==> src/rtl/clock_set_controller.sv <==
// Time-setting sequencer: HH -> MM -> SS edit fields, timekeeper hold/load, field blink masks.
// Define AUTO_REPEAT_EN to enable UP/DOWN auto-repeat while a key is held.
module clock_set_controller #(
    parameter int BLINK_MS        = 250,
    parameter int TIMEOUT_MS      = 10000,
    parameter int REPEAT_DELAY_MS = 500,
    parameter int REPEAT_RATE_MS  = 100
) (
    input  logic       i_clk,
    input  logic       i_rst,
    input  logic       i_tick_1khz,
    input  logic       i_key_mode,
    input  logic       i_key_up,
    input  logic       i_key_down,
    input  logic [4:0] i_cur_hh,
    input  logic [5:0] i_cur_mm,
    input  logic [5:0] i_cur_ss,
    output logic [4:0] o_hh,
    output logic [5:0] o_mm,
    output logic [5:0] o_ss,
    output logic       o_load,
    output logic       o_hold,
    output logic [1:0] o_field,
    output logic [2:0] o_blank
);

    localparam int TO_W    = $clog2(TIMEOUT_MS + 1);
    localparam int BL_W    = $clog2(BLINK_MS + 1);
    localparam int REP_MAX = (REPEAT_DELAY_MS > REPEAT_RATE_MS) ? REPEAT_DELAY_MS : REPEAT_RATE_MS;
    localparam int REP_W   = $clog2(REP_MAX + 1);

    localparam logic [TO_W-1:0]  TO_LAST = TO_W'(TIMEOUT_MS - 1);
    localparam logic [TO_W-1:0]  TO_TERM = TO_W'(TIMEOUT_MS);
    localparam logic [BL_W-1:0]  BL_LAST = BL_W'(BLINK_MS - 1);
    localparam logic [REP_W-1:0] RD_LAST = REP_W'(REPEAT_DELAY_MS - 1);
    localparam logic [REP_W-1:0] RR_LAST = REP_W'(REPEAT_RATE_MS - 1);

`ifdef AUTO_REPEAT_EN
    localparam logic REPEAT_EN = 1'b1;
`else
    localparam logic REPEAT_EN = 1'b0;
`endif

    typedef enum logic [2:0] {
        ST_RUN    = 3'd0,
        ST_SET_HH = 3'd1,
        ST_SET_MM = 3'd2,
        ST_SET_SS = 3'd3,
        ST_LOAD   = 3'd4
    } state_t;

    state_t state_reg, state_next;

    logic       mode_q_reg, up_q_reg, down_q_reg, armed_reg;
    logic       mode_press, up_press, down_press, any_press;
    logic       in_edit, entry, timeout_hit;
    logic       step_up, step_dn, step;
    logic [4:0] hh_reg, hh_next;
    logic [5:0] mm_reg, mm_next;
    logic [5:0] ss_reg, ss_next;
    logic       load_reg, hold_reg;
    logic [TO_W-1:0]  to_cnt_reg;
    logic [BL_W-1:0]  blink_cnt_reg;
    logic             phase_reg;
    logic [REP_W-1:0] rep_cnt_reg, rep_limit;
    logic             rep_arm_reg, rep_first_reg;
    logic             up_alone, dn_alone, rep_hold, rep_fire;

    // armed_reg masks the first cycle after reset so a key held through reset is not a press.
    always_ff @(posedge i_clk or posedge i_rst) begin
        if (i_rst) begin
            mode_q_reg <= 1'b1;
            up_q_reg   <= 1'b1;
            down_q_reg <= 1'b1;
            armed_reg  <= 1'b0;
        end else begin
            mode_q_reg <= i_key_mode;
            up_q_reg   <= i_key_up;
            down_q_reg <= i_key_down;
            armed_reg  <= 1'b1;
        end
    end

    assign mode_press = armed_reg & mode_q_reg & ~i_key_mode;
    assign up_press   = armed_reg & up_q_reg & ~i_key_up;
    assign down_press = armed_reg & down_q_reg & ~i_key_down;
    assign any_press  = mode_press | up_press | down_press;

    assign in_edit = (state_reg == ST_SET_HH) | (state_reg == ST_SET_MM) | (state_reg == ST_SET_SS);

    // Auto-repeat only runs after a genuine press of a single key inside an edit field.
    assign up_alone  = ~i_key_up & i_key_down;
    assign dn_alone  = i_key_up & ~i_key_down;
    assign rep_hold  = REPEAT_EN & in_edit & ~mode_press & (up_alone | dn_alone);
    assign rep_limit = rep_first_reg ? RD_LAST : RR_LAST;
    assign rep_fire  = rep_hold & rep_arm_reg & ~up_press & ~down_press & i_tick_1khz
                     & (rep_cnt_reg == rep_limit);

    always_ff @(posedge i_clk or posedge i_rst) begin
        if (i_rst) begin
            rep_arm_reg   <= 1'b0;
            rep_cnt_reg   <= '0;
            rep_first_reg <= 1'b1;
        end else if (!rep_hold) begin
            rep_arm_reg   <= 1'b0;
            rep_cnt_reg   <= '0;
            rep_first_reg <= 1'b1;
        end else if (up_press || down_press) begin
            rep_arm_reg   <= 1'b1;
            rep_cnt_reg   <= '0;
            rep_first_reg <= 1'b1;
        end else if (rep_arm_reg && i_tick_1khz) begin
            if (rep_cnt_reg == rep_limit) begin
                rep_cnt_reg   <= '0;
                rep_first_reg <= 1'b0;
            end else begin
                rep_cnt_reg <= rep_cnt_reg + REP_W'(1);
            end
        end
    end

    assign step_up = in_edit & ~mode_press & ((up_press & ~down_press) | (rep_fire & up_alone));
    assign step_dn = in_edit & ~mode_press & ((down_press & ~up_press) | (rep_fire & dn_alone));
    assign step    = step_up | step_dn;

    assign timeout_hit = i_tick_1khz & (to_cnt_reg == TO_LAST);

    always_comb begin
        state_next = state_reg;
        unique case (state_reg)
            ST_RUN:    if (mode_press) state_next = ST_SET_HH;
            ST_SET_HH: if (mode_press) state_next = ST_SET_MM;
                       else if (timeout_hit) state_next = ST_RUN;
            ST_SET_MM: if (mode_press) state_next = ST_SET_SS;
                       else if (timeout_hit) state_next = ST_RUN;
            ST_SET_SS: if (mode_press) state_next = ST_LOAD;
                       else if (timeout_hit) state_next = ST_RUN;
            ST_LOAD:   state_next = ST_RUN;
            default:   state_next = ST_RUN;
        endcase
    end

    assign entry = (state_next != state_reg);

    always_comb begin
        hh_next = hh_reg;
        mm_next = mm_reg;
        ss_next = ss_reg;
        if (state_reg == ST_RUN && mode_press) begin
            hh_next = i_cur_hh;
            mm_next = i_cur_mm;
            ss_next = i_cur_ss;
        end else if (step) begin
            unique case (state_reg)
                ST_SET_HH: hh_next = step_up ? ((hh_reg == 5'd23) ? 5'd0 : hh_reg + 5'd1)
                                             : ((hh_reg == 5'd0) ? 5'd23 : hh_reg - 5'd1);
                ST_SET_MM: mm_next = step_up ? ((mm_reg == 6'd59) ? 6'd0 : mm_reg + 6'd1)
                                             : ((mm_reg == 6'd0) ? 6'd59 : mm_reg - 6'd1);
                ST_SET_SS: ss_next = step_up ? ((ss_reg == 6'd59) ? 6'd0 : ss_reg + 6'd1)
                                             : ((ss_reg == 6'd0) ? 6'd59 : ss_reg - 6'd1);
                default: ;
            endcase
        end
    end

    always_ff @(posedge i_clk or posedge i_rst) begin
        if (i_rst) begin
            state_reg <= ST_RUN;
            hh_reg    <= '0;
            mm_reg    <= '0;
            ss_reg    <= '0;
            load_reg  <= 1'b0;
            hold_reg  <= 1'b0;
        end else begin
            state_reg <= state_next;
            hh_reg    <= hh_next;
            mm_reg    <= mm_next;
            ss_reg    <= ss_next;
            load_reg  <= (state_next == ST_LOAD);
            hold_reg  <= (state_next != ST_RUN);
        end
    end

    // Idle timeout saturates at its terminal count; blink restarts visible on entry and on each step.
    always_ff @(posedge i_clk or posedge i_rst) begin
        if (i_rst) begin
            to_cnt_reg    <= '0;
            blink_cnt_reg <= '0;
            phase_reg     <= 1'b0;
        end else begin
            if (entry || any_press || step)
                to_cnt_reg <= '0;
            else if (i_tick_1khz && to_cnt_reg != TO_TERM)
                to_cnt_reg <= to_cnt_reg + TO_W'(1);

            if (entry || step) begin
                blink_cnt_reg <= '0;
                phase_reg     <= 1'b0;
            end else if (i_tick_1khz) begin
                if (blink_cnt_reg == BL_LAST) begin
                    blink_cnt_reg <= '0;
                    phase_reg     <= ~phase_reg;
                end else begin
                    blink_cnt_reg <= blink_cnt_reg + BL_W'(1);
                end
            end
        end
    end

    always_comb begin
        o_field = 2'd0;
        o_blank = 3'b000;
        unique case (state_reg)
            ST_SET_HH: begin o_field = 2'd1; o_blank = {phase_reg, 2'b00}; end
            ST_SET_MM: begin o_field = 2'd2; o_blank = {1'b0, phase_reg, 1'b0}; end
            ST_SET_SS: begin o_field = 2'd3; o_blank = {2'b00, phase_reg}; end
            default: ;
        endcase
    end

    assign o_hh   = hh_reg;
    assign o_mm   = mm_reg;
    assign o_ss   = ss_reg;
    assign o_load = load_reg;
    assign o_hold = hold_reg;

endmodule

==> config.mk <==
export PLATFORM = asap7
export DESIGN_NAME = clock_set_controller
export DESIGN_NICKNAME = d
export VERILOG_FILES = /design/src/rtl/clock_set_controller.sv
export SDC_FILE = /design/constraint.sdc
export NUM_CORES = 1
export LEC_CHECK = 0
export BUFFER_PORTS_ARGS = -buffer_cell BUFx2_ASAP7_75t_R
export CAP_MARGIN = 20
export CORE_MARGIN = 1
export CORE_UTILIZATION = 25
export CORNER = WC
export DETAILED_ROUTE_END_ITERATION = 7
export GPL_ROUTABILITY_DRIVEN = 0
export SYNTH_ARGS = -nofsm -noshare
export SYNTH_HDL_FRONTEND = slang
export SYNTH_SLANG_ARGS = --single-unit
==> constraint.sdc <==
# times in ps, capacitances in fF
create_clock -name i_clk -period 1440 [get_ports i_clk]
set_input_delay 72 -clock i_clk [delete_from_list [all_inputs] [get_ports i_clk]]
set_output_delay 72 -clock i_clk [all_outputs]
set_load 0.5 [all_outputs]
# ---- Word level (Yosys, flattened, before mapping)
# Index checks and enable logic that the tools add are counted.
dict set report totals {
  regBits 49
  input_bits 23
  output_inout_bits 24
  elab_cells 111
}
dict set report classes {
  n_addsub 8
  eq_ne 11
  n_mux 34
  bitwise 24
  reduce_logical 21
}
# cell n
set op_table {}
lappend op_table {{6-bit two-way mux} 12}
lappend op_table {{5-bit two-way mux} 6}
lappend op_table {{14-bit two-way mux} 2}
lappend op_table {{8-bit two-way mux} 3}
lappend op_table {{3-bit two-way mux} 5}
lappend op_table {{14-bit by 1-bit adder with 14-bit output (second input constant)} 1}
lappend op_table {{14-bit == test (second input constant)} 1}
lappend op_table {{14-bit inequality test (second input constant)} 1}
lappend op_table {{2-bit nonzero test} 7}
lappend op_table {{6-bit by 1-bit adder with 6-bit output (second input constant)} 2}
lappend op_table {{1-bit bitwise AND} 12}
lappend op_table {{6-bit == test (second input constant)} 2}
lappend op_table {{6-bit logical NOT} 2}
lappend op_table {{3-bit case mux with 4 select lines} 1}
lappend op_table {{6-bit by 1-bit subtractor with 6-bit output (second input constant)} 2}
lappend op_table {{3-bit case mux with 3 select lines} 1}
lappend op_table {{8-bit by 1-bit adder with 8-bit output (second input constant)} 1}
lappend op_table {{8-bit == test (second input constant)} 1}
lappend op_table {{2-bit AND reduction} 4}
lappend op_table {{1-bit NOT} 7}
lappend op_table {{3-bit by 2-bit == test with 1-bit output (second input constant)} 2}
lappend op_table {{2-bit case mux with 3 select lines} 1}
lappend op_table {{5-bit by 1-bit adder with 5-bit output (second input constant)} 1}
lappend op_table {{5-bit == test (second input constant)} 1}
lappend op_table {{other kinds (11)} 20}

# ---- Depth between registers and ports, before layout
# Gate-level depths: netlist of the first run.
dict set report depth {
  ltp_word 9
  ltp_mapped 9
}

# ---- Least setup slack after synthesis of the first run
# No wires, ideal clock.
dict set report synth_path {
  path_kind {flip-flop to flip-flop}
  start {register to_cnt_reg[0]}
  end {register to_cnt_reg[11]}
  arrival_time_ps 468.7
  required_time_ps 1406.2
  setup_slack_ps 937.5
  stages_incl_launch_ff 7
  n_path_buf 0
  period_less_slack_ps 502.5
  path_cell_list {DFFASRHQNx1 OR4x1 OR3x1 OR5x1 OR3x1 XOR2x2 AND2x2}
}
dict set report synth_via {
  elab_chain_len 9
}
# element line_no
set synth_lines {}
lappend synth_lines {{from (decl)} 62} ;# logic [TO_W-1:0] to_cnt_reg;
lappend synth_lines {{from (signal assigned)} 194} ;# to_cnt_reg <= to_cnt_reg + TO_W'(1);
lappend synth_lines {{14-bit == test} 126} ;# assign timeout_hit = i_tick_1khz & (to_cnt_reg == TO_LAST);
lappend synth_lines {{1-bit bitwise AND} 126}
lappend synth_lines {{3-bit two-way mux} {133, 135, 137}}
lappend synth_lines {{3-bit two-way mux (on tied branches)} {136, 132, 134}}
lappend synth_lines {{3-bit case mux with 4 select lines} 130} ;# unique case (state_reg)
lappend synth_lines {{3-bit inequality test} 143} ;# assign entry = (state_next != state_reg);
lappend synth_lines {{1-bit logical OR (2 in a row)} 191} ;# if (entry || any_press || step)
lappend synth_lines {{14-bit two-way mux or 2-bit nonzero test (tied branches)} --}
# Parallel ways exist; a longest one is shown, timed or not. The select of a mux whose other input is x is not followed.
# A chain may end at the register's enable or synchronous reset.

# ---- Worst setup path after layout of the first run
dict set report layout_path {
  start {register state_reg[0]}
  end {register to_cnt_reg[11]}
}
dict set report layout_via {
  elab_chain_len 8
}
# element line_no
set layout_lines {}
lappend layout_lines {{from (decl)} 52} ;# state_t state_reg, state_next;
lappend layout_lines {{from (signal assigned)} 175} ;# state_reg <= state_next;
lappend layout_lines {{3-bit by 1-bit == test with 1-bit output or 3-bit by 2-bit == test with 1-bit output (tied branches)} {89, 130}}
lappend layout_lines {{1-bit bitwise OR (2 in a row)} 89} ;# assign in_edit = (state_reg == ST_SET_HH) | (state_reg == ST_SET_MM) | (state_reg == ST_SET_SS);
lappend layout_lines {{1-bit bitwise AND} {122, 123}}
lappend layout_lines {{1-bit bitwise AND (on tied branches)} {122, 123}}
lappend layout_lines {{1-bit bitwise OR} 124} ;# assign step = step_up | step_dn;
lappend layout_lines {{1-bit logical OR (*)} 191}
lappend layout_lines {{14-bit two-way mux or 2-bit nonzero test (tied branches)} --}
# Every way passes the cells marked *; elsewhere a longest branch is shown, timed or not.

==> results.env, run 1 <==
POST_DRT_WL_PER_CELL_UM=1.89
ROUTED_WIRELENGTH_UM=1010
CLOCK_SKEW_PS=6.45
FINAL_AREA_UM2=55.0
SYNTHESIS.AREA_PER_INSTANCE_UM2=0.137
HOLD_PATH_STARTPOINT='i_key_up'
GRT_PASS1_VIAS=3157
TIMING.FINAL.HOLD_VIOLATIONS=0
CLOCK_TRANSITION_AT_PATH_REGS_PS=41
DRT.ANTENNA.VIOLATING_NETS=0
TIMING.MAX_SLEW.REL_SLACK_PCT=16.9
YOSYSWARNINGCOUNT=1
MAX_CAP_VIOL_COUNT=0
GLOBAL_ROUTE.USAGE.TOTAL_PCT=4.98
LEAKAGE_uW=0.535
REG2REG_FROM='state_reg[0]'
TRITONCTS='done'
DIE_WIDTH_UM=15.7
WORST_EP_ARRIVAL_TIME_PS=617
ACHIEVABLE-FREQUENCY_MHz=1860
DRT_ITER0_MARKERS=122
AREA.GROWTH.SYNTH_TO_FINAL_PCT=17.4
STATUS='completed'
CP_SLOWEST_STAGE_DELAY_PS=147
TIGHTESTPINTRANSITION_PS=266
CRITPATHBUFINV=0
CRIT_PATH_END_KIND='flop'
ANTENNADIODECOUNT=0
FF2FF_SETUP_SLACK_PS=901
FIRST_PASS_GRT_WIRE_LENGTH_UM=1590
CRIT-REG2REG-CAPTURE='to_cnt_reg[11]'
SYNTH_SEQUENTIAL_AREA_RATIO_PCT=38.8
GLOBALROUTE.TOTALOVERFLOW=0
DIE-AREA_UM2=246
ROUTE.VIAS.TOTAL=3578
SHARE_CLK_OF_TOTAL_POWER_PCT=13.9
SYNTHTOPCELLSBYCOUNT='DFFASRHQNx1, INVx1, NAND2x1'
CRITICAL_PATH_REQUIRED_PS=1518
SYNTH.MOST_COMMON_CELL='DFFASRHQNx1'
HOLD_PATH_CLASS='in -> reg'
IO_PINS=47
HOLD-PATH-CELL-COUNT=2
STARTING_DENSITY_PCT=25.4
SYNTH_UNIQUE_CELLS=35
POWER.DENSITY_CELL_AREA_mW_PER_MM2=2260
FIN_NETS=455
DETAIL_ROUTE.VIAS_PER_CELL=6.71
GRT_MAX_DEGREE=38
SYNTH_AREA_UM2=46.8
CLK_LATENCY_PS=84
SEQPWRFRAC_PCT=38.5
NETSWITCHINGFRACTION_PCT=38.5
CTS_MAX_PATH_BUFFERS=2
SYNTH_TOP_CELL_BY_AREA='DFFASRHQNx1'
POST_CTS_SETUP_BUFFER_COUNT=0
CRIT_FAMILY='simple AND/OR/NAND/NOR gates'
MIN_TO='up_q_reg'
DRTPASS1ITERATIONS=2
CRIT_PATH_MAX_FANOUT=14
SYNTH_FLOP_CELL='DFFASRHQNx1'
WORSTPATHCELLLIST='AND2x4, OR4x2, OA211x2, OA21x2, AND3x1, AND2x2'
POST_SYNTH_INST_COUNT=343
SETUP.WORST_PATH.START_CLASS='flop'
DETAILEDPLACEMENTHPWL_UM=761
ASYNC_RESET_FF_SHARE_PCT=100
SYNTH.TOP_CELL.AREA_SHARE_PCT=38.8
TIMING_WORST_SETUP_PATH_TYPE='reg -> reg'
HTREE_LEVELS=2
DIE_HEIGHT_UM=15.7
DRT_DRC_VIOLATIONS_LEFT=0
FINALSETUPVIOLCOUNT=0
FINALWORSTPATHREQUIREDPERIOD_PS=539
CTS_ROOT_BUFFER='BUFx4'
MAXSLEWVIOLCOUNT=0
IO_BUFFERS=46
VDD_IR_DROP_MAX_uV=576
FINALCRITPERIODSHARE_PCT=37.4
SETUP_TOTAL_NEGATIVE_SLACK_PS=0
TOTAL_SWITCHING_POWER_uW=47.9
LARGEST_REGISTER_FF_COUNT=14
CP_SLOWEST_CELL='DFFASRHQNx1'
TRITONCTS_NUM_SINKS=48
FLOORPLAN.CORE_AREA_UM2=184
FILLERINSTANCES=894
TIMING.REG2REG.WORST_PATH_DEPTH=6
FLOORPLAN.ROWS=50
GRT_SETUP_UNREPAIRED='no'
NUMCTSBUFFERS=5
INTPOWER_uW=75.8
POWER_FRAC_COMB_PCT=47.5
POST_ROUTE_CELLS_DRIVE_ABOVE_1_SHARE_PCT=32.6
YOSYS_REGISTER_BITS=48
SYNTH.AREA.TOP_CELLS='DFFASRHQNx1, NAND2x1, AND3x1'
POST_DP_CELL_AREA_UM2=53.9
==> layout make-up <==
cell class              count  area, µm²  share of cell area [%]
clock buffers               8      0.831                    1.51
inverters                  31       1.40                    2.55
multi-input cells         244       25.6                    46.6
flip-flops and latches     48       18.2                    33.1
well taps                 100       2.92                    5.30
tie cells                  49       2.14                    3.90
repair buffers             53       3.86                    7.03
==> repair_timing <==
item / CTS / global route
hold buffers: 4 / 0
resized for setup: 0 / 0
endpoints found under the hold margin: 13 / 0
==> worst max-delay path by stage <==
stage,startpoint,to,slack (ps),depth (start not counted)
final,state_reg[0],to_cnt_reg[11],901,6
after global routing,state_reg[1],to_cnt_reg[6],881,6
after CTS,state_reg[1],to_cnt_reg[8],900,6
after detailed placement,state_reg[1],to_cnt_reg[10],907,6
after global placement,state_reg[0],o_hh[4],913,6
after floorplan,to_cnt_reg[0],to_cnt_reg[11],938,6
==> logic make-up after synthesis <==
group           share of synthesized area (%)
xor+xnor                                 5.48
flops                                    38.8
buf+inv                                  6.35
compound gates                           22.5
simple gates                             26.7
other cells                            0.0934
==> layer usage <==
metal	GRT usage, %	share of wire [%]	routed length, µm
M3	9.74	49	488
M6	0	0	0
M5	0.917	1.7	17
M2	12.0	41	412
M4	1.48	8.7	88
M7	0	0	0
==> cells in the final DEF (no fill, tap or decap), types with 2 or more instances in the layout <==
cell / count
TIEHIx1: 49
OA22x2: 2
XOR2x2: 4
AO21x1: 21
AO221x1: 3
BUFx4: 5
OAI22x1: 7
AND3x1: 28
NOR2x1: 10
INVx1: 28
BUFx2: 55
OR5x1: 5
OR4x1: 10
AOI211x1: 2
XNOR2x2: 12
AOI21x1: 6
DFFASRHQNx1: 48
OR2x2: 15
OR3x1: 16
AND4x1: 6
OAI21x1: 15
AND2x2: 13
AOI22x1: 5
OA21x2: 15
NAND2x1: 29
OA211x2: 13
INVx2: 3
==> power groups by stage <==
stage | sequential [µW] | combinational, µW | clock [µW]
floorplan | 42.9 | 53.9 | 0
global placement | 48.4 | 58.8 | 0
detailed placement | 48.6 | 59.2 | 0
CTS | 47.8 | 59.6 | 17.8
global route | 48.8 | 62.7 | 18.7
finish | 47.9 | 59.1 | 17.3
==> through the flow <==
stage | worst slack, ps | total power, µW | util (%) | std cells | hold slack, ps
after floorplan | 938 | 96.9 | - | 391 | 53.1
after global placement | 913 | 107 | 29.2 | 521 | 85.1
after detailed placement | 907 | 108 | 29.2 | 521 | 85.4
after CTS | 900 | 125 | 29.8 | 533 | 13.9
after global routing | 881 | 130 | 29.8 | 533 | 10.7
final | 901 | 124 | 29.8 | 533 | 13.7
Note: power is estimated with default switching activity, not from simulation.
==> inputs of run 2 (changes only) <==
==> constraint.sdc (replaced) <==
# times in ps, capacitances in fF
create_clock -name i_clk -period 532 [get_ports i_clk]
set_input_delay 26.6 -clock i_clk [delete_from_list [all_inputs] [get_ports i_clk]]
set_output_delay 26.6 -clock i_clk [all_outputs]
set_load 0.5 [all_outputs]
==> results.env, run 2 (same netlist as run 1, synthesis figures left out) <==
CLOCK_SKEW_PS=7.36
FIRST_PASS_GRT_WIRE_LENGTH_UM=1640
DIE_WIDTH_UM=15.7
SETUP_TOTAL_NEGATIVE_SLACK_PS=0
DIE_HEIGHT_UM=15.7
CTS_MAX_PATH_BUFFERS=2
CRITICAL_PATH_REQUIRED_PS=597
FINAL.SETUP.WORST_SLACK_PS=26.7
CLK_LATENCY_PS=87
DRT_DRC_VIOLATIONS_LEFT=0
TIGHTESTPINTRANSITION_PS=232
LARGEST_REGISTER_FF_COUNT=14
DRT_ITER0_MARKERS=54
WORST_EP_ARRIVAL_TIME_PS=570
CLOCK_TRANSITION_AT_PATH_REGS_PS=45
VDD_IR_DROP_MAX_uV=1430
POST_ROUTE_CELLS_DRIVE_ABOVE_1_SHARE_PCT=38.3
POST_DP_CELL_AREA_UM2=54.9
CTS_ROOT_BUFFER='BUFx4'
FILLERINSTANCES=882
TRITONCTS='done'
STARTING_DENSITY_PCT=25.4
HOLD_PATH_CLASS='in -> reg'
WORST_PATH_MOST_REPEATED_CELL='OR5x1'
ROUTED_WIRELENGTH_UM=1030
NUMCTSBUFFERS=5
POWER_uW=341
CTSRESIZECOUNT=0
POWER.DENSITY_CELL_AREA_mW_PER_MM2=5870
HTREE_LEVELS=2
FINALCRITPERIODSHARE_PCT=95.0
FINAL_AREA_UM2=58.1
GLOBAL_ROUTE.USAGE.TOTAL_PCT=5.11
FF2FF_SETUP_SLACK_PS=27
CP_SLOWEST_CELL='DFFASRHQNx1'
SETUP.WORST_PATH.START_CLASS='flop'
FINALWORSTPATHREQUIREDPERIOD_PS=505
FIN_NETS=495
CRIT_PATH_END_KIND='flop'
SEQ_AREA_UM2=18.2
FLOORPLAN.CORE_AREA_UM2=184
CP_SLOWEST_STAGE_DELAY_PS=114
IO_PINS=47
DETAILEDPLACEMENTHPWL_UM=785
GRT_SETUP_UNREPAIRED='no'
LEAKAGE_uW=0.576
IO_BUFFERS=46
GLOBALROUTE.TOTALOVERFLOW=0
WORSTPATHCELLLIST='OR4x1, OR2x2, OR5x1, OR5x1, XOR2x2, AND2x2'
GRT_MAX_DEGREE=35
FINALSETUPVIOLCOUNT=0
LAYOUT_COMMON_CELLS='BUFx2, TIEHIx1, DFFASRHQNx1'
TIMING_WORST_SETUP_PATH_TYPE='reg -> reg'
GRT_PASS1_VIAS=3448
FINISH.CELL_COUNT_WITHOUT_FILLERS=573
CRIT_FAMILY='simple AND/OR/NAND/NOR gates'
AREA.GROWTH.SYNTH_TO_FINAL_PCT=23.9
ROUTE.VIAS.TOTAL=3646
FLOORPLAN.ROWS=50
CRIT_PATH_MAX_FANOUT=4
CRITPATHBUFINV=0
STATUS='completed'
DETAIL_ROUTE.VIAS_PER_CELL=6.36
DIE-AREA_UM2=246
TIMING.FINAL.HOLD_VIOLATIONS=0
TIMING.MAX_SLEW.REL_SLACK_PCT=27.4
LAYOUT_COMMONEST_CELL='BUFx2'
MAX_CAP_VIOL_COUNT=0
PLACED_CELLS_INCL_TAPS=535
POST_DRT_WL_PER_CELL_UM=1.79
ACHIEVABLE-FREQUENCY_MHz=1980
DRT.ANTENNA.VIOLATING_NETS=0
MULTI_INPUT_COMB_AREA_UM2=25.6
ANTENNADIODECOUNT=0
DRTPASS1ITERATIONS=4
PLACE_WS_PS=29.0
TRITONCTS_NUM_SINKS=48
MAXSLEWVIOLCOUNT=0
run 2: cell count changes in the layout (fill, tap and decap cells not counted):
cell / previous run / this run
BUFx2: 55 / 92
INVx3: 0 / 2
BUFx3: 0 / 1
BUFx8: 1 / 0
CKINVDCx5p33: 0 / 1
run 2: worst reg2reg max path: stages (launching register included):
cell and delay, ps:
DFFASRHQNx1 114, OR4x1 69, OR2x2 46, OR5x1 87, OR5x1 85, XOR2x2 55, AND2x2 28
run 2: stage by stage:
step / utilization (%) / hold slack, ps
3_5_place_dp: 29.8 / 39.1
4_1_cts: 31.4 / 0.724
6_report: 31.5 / 4.18
5_1_grt: 31.5 / 0.411
3_3_place_gp: 29.8 / 39.0
2_1_floorplan: - / 7.74
run 2: final timing paths:
| kind | startpoint | endpoint | depth (start not counted) |
|---|---|---|---|
| setup reg to reg | to_cnt_reg[3] | to_cnt_reg[13] | 6 |
| min in group asynchronous | i_rst | state_reg[0] | 3 |
| hold / removal | i_cur_mm[4] | o_mm[4] | 3 |
| max in group asynchronous | i_rst | o_mm[4] | 4 |
| setup / recovery | to_cnt_reg[3] | to_cnt_reg[13] | 6 |
| hold reg to reg | o_hh[2] | o_hh[2] | 1 |
run 2: final cells by class:
cell class	instances	share of cell area (%)
Multi-Input combinational cell	244	44.1
Tie cell	49	3.69
Inverter	31	2.41
Tap cell	100	5.02
Clock inverter	3	0.804
Sequential cell	48	31.3
Timing Repair Buffer	93	11.7
Clock buffer	5	0.879
run 2: power breakdown:
group          internal [µW]  switching (µW)  leakage [µW]
registers               94.5            31.3         0.104
logic                   94.2            75.0         0.461
clock network           15.8            29.5        0.0123
run 2: timing repair:
item	CTS	global route
hold buffers	28	2
hold endpoints to repair	45	2
setup buffers	0	0
run 2: layer usage:
layer	track usage [%]	share of wire [%]	wire, µm
M5	1.05	2.1	22
M4	1.68	8.5	87
M2	11.8	41	420
M3	10.3	48	495
M7	0	0	0
M6	0	0	0
==> inputs of run 3 (changes only) <==
--- a/config.mk
+++ b/config.mk
@@ -12,6 +12,7 @@
 export CORNER = WC
 export DETAILED_ROUTE_END_ITERATION = 7
 export GPL_ROUTABILITY_DRIVEN = 0
+export PLACE_DENSITY_LB_ADDON = 0.08
 export SYNTH_ARGS = -nofsm -noshare
 export SYNTH_HDL_FRONTEND = slang
 export SYNTH_SLANG_ARGS = --single-unit
==> results.env, run 3 (same netlist as run 1, synthesis figures left out) <==
FIRST_PASS_GRT_WIRE_LENGTH_UM=1790
TIGHTESTPINTRANSITION_PS=222
FLOORPLAN.CORE_AREA_UM2=184
CTS_MAX_PATH_BUFFERS=2
WORST_PATH_MOST_REPEATED_CELL='OR5x1'
DETAILEDPLACEMENTHPWL_UM=853
FINALWORSTPATHREQUIREDPERIOD_PS=513
GLOBALROUTE.TOTALOVERFLOW=0
CP_SLOWEST_STAGE_DELAY_PS=113
LAYOUT_COMMON_CELLS='BUFx2, TIEHIx1, DFFASRHQNx1'
CRIT_PATH_END_KIND='flop'
GLOBAL_ROUTE.USAGE.TOTAL_PCT=5.81
FINALCRITPERIODSHARE_PCT=96.4
MAXSLEWVIOLCOUNT=0
GRT_MAX_DEGREE=30
LAYOUT_COMMONEST_CELL='BUFx2'
TIMING.FINAL.HOLD_VIOLATIONS=0
HOLD_PATH_CLASS='in -> reg'
ANTENNADIODECOUNT=0
DRT.ANTENNA.VIOLATING_NETS=0
HTREE_LEVELS=2
GRT_SETUP_UNREPAIRED='no'
STATUS='completed'
POST_ROUTE_CELLS_DRIVE_ABOVE_1_SHARE_PCT=39.3
SETUP.WORST_PATH.START_CLASS='flop'
GRT_PASS1_VIAS=3493
ROUTED_WIRELENGTH_UM=1160
CRITICAL_PATH_REQUIRED_PS=592
POST_DRT_WL_PER_CELL_UM=1.99
CLK_LATENCY_PS=87
PLACE_WS_PS=28.7
CTS_ROOT_BUFFER='BUFx4'
DIE-AREA_UM2=246
LEAKAGE_uW=0.590
POWER.DENSITY_CELL_AREA_mW_PER_MM2=5910
WORSTPATHCELLLIST='OR4x1, OR2x2, OR5x1, OR5x1, XOR2x2, AND2x2'
NUMCTSBUFFERS=5
FIN_NETS=503
FLOORPLAN.ROWS=50
CP_SLOWEST_CELL='DFFASRHQNx1'
CRIT_PATH_MAX_FANOUT=4
DRT_DRC_VIOLATIONS_LEFT=0
FINAL.SETUP.WORST_SLACK_PS=18.9
ACHIEVABLE-FREQUENCY_MHz=1950
TRITONCTS='done'
DRT_ITER0_MARKERS=90
TIMING_WORST_SETUP_PATH_TYPE='reg -> reg'
POST_CTS_SETUP_BUFFER_COUNT=0
TIMING.MAX_SLEW.REL_SLACK_PCT=30.6
DETAIL_ROUTE.VIAS_PER_CELL=6.39
AREA.GROWTH.SYNTH_TO_FINAL_PCT=25.1
SETUP_TOTAL_NEGATIVE_SLACK_PS=0
LARGEST_REGISTER_FF_COUNT=14
WORST_EP_ARRIVAL_TIME_PS=573
CLOCK_SKEW_PS=5.84
STARTING_DENSITY_PCT=25.4
VDD_IR_DROP_MAX_uV=1360
TRITONCTS_NUM_SINKS=48
DIE_HEIGHT_UM=15.7
FINALSETUPVIOLCOUNT=0
ROUTE.VIAS.TOTAL=3710
DIE_WIDTH_UM=15.7
DRTPASS1ITERATIONS=3
CLOCK_TRANSITION_AT_PATH_REGS_PS=43
MAX_CAP_VIOL_COUNT=0
IO_BUFFERS=46
IO_PINS=47
-- run 3: changes by cell type in the layout (fill, tap and decap cells not counted), sizes merged --
cell,delta
CKINVDC,-1
INV,-1
BUF,+10
-- run 3: what timing repair did --
item / CTS / global route
hold buffers: 32 / 1
gates resized for setup: 0 / 0
hold endpoints to repair: 41 / 1
-- run 3: power by group --
part	internal [µW]	switching, µW
registers	94.5	31.4
clock network	21.6	28.6
logic	94.6	75.3
total	211	135
-- run 3: layout make-up --
class                           instances  area [µm²]
Fill cell                             968         126
Multi-Input combinational cell        244        25.6
Sequential cell                        48        18.2
Timing Repair Buffer                  101        7.44
Tap cell                              100        2.92
Tie cell                               49        2.14
Inverter                               31        1.40
Clock buffer                            7       0.787
Clock inverter                          1      0.0729
-- run 3: critical path: cells and delay by family, from the launching register on --
family	cells	cell delay [ps]
AND/OR/NAND/NOR	5	318
flip-flops	1	113
XOR/XNOR	1	55
-- run 3: final timing paths --
path / to / start / slack (ps) / cells past startpoint
setup reg to reg: to_cnt_reg[13] / to_cnt_reg[3] / 19 / 6
setup / recovery: to_cnt_reg[13] / to_cnt_reg[3] / 19 / 6
hold / removal: o_hh[3] / i_cur_hh[3] / 13 / 3
min in group asynchronous: blink_cnt_reg[2] / i_rst / 13 / 3
max in group asynchronous: state_reg[1] / i_rst / 367 / 4
hold reg to reg: o_hh[2] / o_hh[2] / 99 / 1
-- run 3: per-layer routing --
metal	up-vias	wire, µm	track usage, %
M1	1430	-	-
M2	2122	490	13.0
M3	130	577	12.0
M4	28	61	1.81
M5	0	27	1.40
M6	0	0	0
M7	-	0	0
-- run 3: through the flow --
| stage | utilization [%] | hold slack (ps) | cells | area [µm²] | total power (µW) |
|---|---|---|---|---|---|
| finish | 31.8 | 12.7 | 581 | 58.6 | 347 |
| global route | 31.8 | 3.69 | 581 | 58.6 | 365 |
| CTS | 31.7 | 1.92 | 580 | 58.5 | 351 |
| detailed placement | 30.0 | 40.6 | 540 | 55.3 | 297 |
| global placement | 30.0 | 41.6 | 540 | 55.3 | 297 |
| floorplan | - | 7.74 | 391 | 48.9 | 261 |
